--- src/rtl/uart_tx_drain.sv ---
// uart_tx_drain: pulls bytes from the TX BRAM FIFO and shifts them out as 8N1
// UART frames on txd. Owns the FIFO read side. One wait cycle (FETCH) covers
// the BRAM read latency. fifo_empty is only looked at in IDLE, so the one-cycle
// lag of the FIFO empty flag can never cause a pop of an empty FIFO.
module uart_tx_drain #(
    parameter int CLK_PER_BIT = 868,
    parameter int DATAW       = 8,
    parameter int CNTW        = $clog2(CLK_PER_BIT)
) (
    input  logic             clk,
    input  logic             rstn,
    input  logic             tx_en,
    input  logic             fifo_empty,
    input  logic [DATAW-1:0] fifo_data,
    output logic             fifo_rd_en,
    output logic             txd,
    output logic             busy
);

    typedef enum logic [2:0] {
        S_IDLE,
        S_FETCH,
        S_LOAD,
        S_START,
        S_DATA,
        S_STOP
    } state_t;

    localparam logic [CNTW-1:0] CNT_LAST = CNTW'(CLK_PER_BIT - 1);

    state_t          state_q, state_d;
    logic [CNTW-1:0] cnt_q,   cnt_d;
    logic [2:0]      bit_q,   bit_d;
    logic [7:0]      shreg_q, shreg_d;
    logic            txd_q,   txd_d;
    logic            bit_end;

    // Last clock of the current bit period (START, DATA and STOP only).
    assign bit_end = (cnt_q == CNT_LAST);

    // Next-state, baud counting, shifting and the next line level.
    // txd_d is the level the line takes on the edge that enters the next
    // state/bit, so txd itself is a clean flop output.
    always_comb begin
        state_d    = state_q;
        cnt_d      = cnt_q;
        bit_d      = bit_q;
        shreg_d    = shreg_q;
        txd_d      = txd_q;
        fifo_rd_en = 1'b0;

        case (state_q)
            S_IDLE: begin
                txd_d = 1'b1;
                if (tx_en && !fifo_empty) begin
                    state_d = S_FETCH;
                end
            end

            // fifo_data needs one cycle to reflect the current head.
            S_FETCH: begin
                txd_d   = 1'b1;
                state_d = S_LOAD;
            end

            // Capture the head and pop it in the same cycle.
            S_LOAD: begin
                shreg_d    = fifo_data[7:0];
                fifo_rd_en = 1'b1;
                cnt_d      = '0;
                txd_d      = 1'b0;
                state_d    = S_START;
            end

            S_START: begin
                if (bit_end) begin
                    cnt_d   = '0;
                    bit_d   = 3'd0;
                    txd_d   = shreg_q[0];
                    state_d = S_DATA;
                end else begin
                    cnt_d = cnt_q + CNTW'(1);
                end
            end

            // LSB first; the shift register drops one bit per bit boundary.
            S_DATA: begin
                if (bit_end) begin
                    cnt_d   = '0;
                    shreg_d = {1'b0, shreg_q[7:1]};
                    if (bit_q == 3'd7) begin
                        txd_d   = 1'b1;
                        state_d = S_STOP;
                    end else begin
                        bit_d = bit_q + 3'd1;
                        txd_d = shreg_q[1];
                    end
                end else begin
                    cnt_d = cnt_q + CNTW'(1);
                end
            end

            S_STOP: begin
                if (bit_end) begin
                    cnt_d   = '0;
                    txd_d   = 1'b1;
                    state_d = S_IDLE;
                end else begin
                    cnt_d = cnt_q + CNTW'(1);
                end
            end

            default: begin
                cnt_d   = '0;
                txd_d   = 1'b1;
                state_d = S_IDLE;
            end
        endcase
    end

    // State and datapath registers; reset aborts any frame and idles the line.
    always_ff @(posedge clk or negedge rstn) begin
        if (!rstn) begin
            state_q <= S_IDLE;
            cnt_q   <= '0;
            bit_q   <= 3'd0;
            shreg_q <= 8'h00;
            txd_q   <= 1'b1;
        end else begin
            state_q <= state_d;
            cnt_q   <= cnt_d;
            bit_q   <= bit_d;
            shreg_q <= shreg_d;
            txd_q   <= txd_d;
        end
    end

    assign txd  = txd_q;
    assign busy = (state_q != S_IDLE);

endmodule

--- config.mk ---
export PLATFORM = ihp-sg13g2
export DESIGN_NAME = uart_tx_drain
export DESIGN_NICKNAME = d
export VERILOG_FILES = /design/src/rtl/uart_tx_drain.sv
export SDC_FILE = /design/constraint.sdc
export NUM_CORES = 1
export LEC_CHECK = 0
export ABC_AREA = 1
export BUFFER_PORTS_ARGS = -buffer_cell sg13g2_buf_1
export CAP_MARGIN = 25
export CORE_ASPECT_RATIO = 0.9
export CORE_MARGIN = 17
export CORE_UTILIZATION = 35
export DETAILED_ROUTE_END_ITERATION = 12
export GPL_ROUTABILITY_DRIVEN = 0
export PLACE_DENSITY_LB_ADDON = 0.2
export SYNTH_ARGS = -nofsm -noshare
export SYNTH_HDL_FRONTEND = slang
export SYNTH_SLANG_ARGS = --single-unit
--- constraint.sdc ---
create_clock -name clk -period 1.4 [get_ports clk]
set_input_delay 0.21 -clock clk [delete_from_list [all_inputs] [get_ports clk]]
set_output_delay 0.21 -clock clk [all_outputs]
set_load 0.01 [all_outputs]
==> metrics.yaml <==
cts_sinks: 25
rsz0062_at_grt: "no"
wl_mm: 4.18
start_kind: "flip-flop"
antenna_found_initial: 0
r2r-start: "state_q[0]$_DFFE_PN0P_"
worstMarginPinSlew_ns: 0.250
drive_above_1_share_pct: 17.0
regToRegEndpoint: "shreg_q[4]$_DFFE_PN0P_"
synthToLayoutAreaGrowth_pct: 7.67
worstPathRequired_ns: 1.48
cts_tree: "done"
synth-seq-area-share_pct: 46.2
via_per_inst: 5.70
fin_crit_sh_pct: 86.2
period_needed_ns: 1.21
synth_top_cell_by_area: "dfrbpq_1"
postCtsHoldBufs: 0
taps: 0
skew_ns: 0.00348
coreArea_um2: 7240
fillers: 483
synth_top_area_share_pct: 46.2
power_switching_mw: 0.182
vdd_ir_drop_max_uv: 7240
final_cell_mix: "nand2_1 (28), dfrbpq_1 (25), buf_1 (21)"
pwr-share-comb_pct: 3.1
portBuffers: 14
switching_share_pct: 14.2
hold_class: "input port to flip-flop"
synth.distinct_cells: 22
root_buffer: "buf_4"
drt_iter0_drc: 37
diodes: 0
cts_buffers: 5
grt_pass1_vias: 1262
r2r_slack_ns: 0.19
die_area_um2: 14600
final_nets: 223
drv_fanout: 0
insertion_delay_ns: 0.20
dp_cells: 204
syn_nets: 198
grt_pass1_wl_mm: 7.18
fmax_mhz: 828
maxSlewHeadroom_pct: 90.0
ant_nets: 0
cp-end-kind: "flip-flop"
dr.pass1.iters: 4
start_util_pct: 36.6
hold_end: "shreg_q[7]$_DFFE_PN0P_"
min_from: "fifo_data[7]"
arrival_ns: 1.29
finalNonFillerCells: 212
clock_power_share_pct: 23.2
rows: 21
status: "finished clean"
synthTopCellsByArea: "dfrbpq_1 (46%), nand2_1 (7.7%), nand3_1 (5.8%)"
ys_ff_latch: 25
cts_max_level: 2
internal_power_mw: 1.11
power_density_nw_per_um2: 452
cts_setup_buffers: 0
clk_pin_slew_worst_paths_ns: 0.05
power_leakage_nw: 280
final.setup.tns_ns: 0
finalSetupViolCount: 0
hold_depth: 3
drv_cap: 0
yosysWarningCount: 1
grt_usage_pct: 4.37
overflow: 0
hold_viol: 0
final_common_cell: "nand2_1"
avgSynthCellArea_um2: 14.2
slew_viol_final: 0
syn_area_um2: 2650
r2r_cells: 8
path_class: "flip-flop to flip-flop"
syn_inst: 186
cts_resized: 0
grt_max_degree: 9
num_io_pins: 15
die_h_um: 117
drc: 0
clock_path_buffers: 2
vias: 1208
place_hpwl_mm: 3.28
die_w_um: 126
cp_max_fo: 8
seq_power_share_pct: 73.7
drt-wirelength-per-cell_um: 19.7
## stage by stage
stage | power, mW | utilization, % | setup WS [ns] | instance area, um2 | hold slack (ns)
2_1_floorplan | 0.982 | - | 0.427 | 2650 | 0.271
3_3_place_gp | 1.00 | 38.2 | 0.220 | 2760 | 0.285
3_5_place_dp | 1.00 | 38.2 | 0.231 | 2760 | 0.291
4_1_cts | 1.30 | 39.4 | 0.200 | 2850 | 0.169
5_1_grt | 1.33 | 39.4 | 0.0758 | 2850 | 0.179
6_report | 1.29 | 39.4 | 0.193 | 2850 | 0.171
## power by group through the flow
stage | clock (mW) | sequential (mW) | combinational [mW]
global route | 0.338 | 0.948 | 0.0454
finish | 0.299 | 0.949 | 0.0401
global placement | 0 | 0.961 | 0.0409
floorplan | 0 | 0.961 | 0.0213
detailed placement | 0 | 0.961 | 0.0407
CTS | 0.308 | 0.949 | 0.0411
## sequential cells by signal, summed over array words and instances (netlist names)
signal	count
cnt_q	10
shreg_q	8
bit_q	3
state_q	3
txd	1
## worst max path at each step
stage,start,endpoint
floorplan,state_q[0]$_DFFE_PN0P_,shreg_q[7]$_DFFE_PN0P_
global placement,state_q[0]$_DFFE_PN0P_,shreg_q[5]$_DFFE_PN0P_
detailed placement,state_q[0]$_DFFE_PN0P_,shreg_q[4]$_DFFE_PN0P_
CTS,state_q[0]$_DFFE_PN0P_,shreg_q[4]$_DFFE_PN0P_
global route,state_q[0]$_DFFE_PN0P_,shreg_q[3]$_DFFE_PN0P_
finish,state_q[0]$_DFFE_PN0P_,shreg_q[4]$_DFFE_PN0P_
## logic make-up after synthesis
kind of cell           Yosys count  share of synthesized area (%)
AO/OA/AOI/OAI                   21                           7.26
buffers and inverters           24                           6.78
AND/OR/NAND/NOR                116                           39.7
flip-flops                      25                           46.2
## worst max-delay path, cell delays in order (launching register included)
cell      delay (ns)
dfrbpq_1        0.25
inv_4           0.05
nand3_1         0.21
buf_1           0.16
buf_1           0.15
nand2b_1        0.07
o21ai_1         0.05
nand2b_2        0.11
nand2_2         0.03
## metal layers
layer / part of all wire, % / track usage [%] / vias up / wire (um)
Metal3: 50 / 7.88 / 17 / 2100
Metal4: 1.2 / 0 / 0 / 50
Metal5: 0 / 0 / - / 0
Metal1: - / - / 672 / -
Metal2: 49 / 9.78 / 519 / 2030
## final cells by class
cell class,instances,area (um2),share of cell area [%]
Multi-Input combinational cell,137,1240,43.6
Sequential cell,25,1220,42.9
Timing Repair Buffer,21,152,5.34
Inverter,21,142,4.96
Clock buffer,5,72.6,2.54
Clock inverter,3,16.3,0.573
## Yosys cell counts
cell       n
nand2_1   28
dfrbpq_1  25
nor2_1    20
nand3_1   17
inv_1     14
o21ai_1   14
nand2_2   12
nand2b_1  10
nand2b_2   8
nor3_1     8
a21oi_1    6
inv_4      4
nand4_1    4
inv_2      3
nor2_2     3
and2_1     2
buf_4      2
nor2b_1    2
a22oi_1    1
buf_2      1
nor3_2     1
nor4_1     1
No activity file was read; power rests on OpenSTA's default activity.
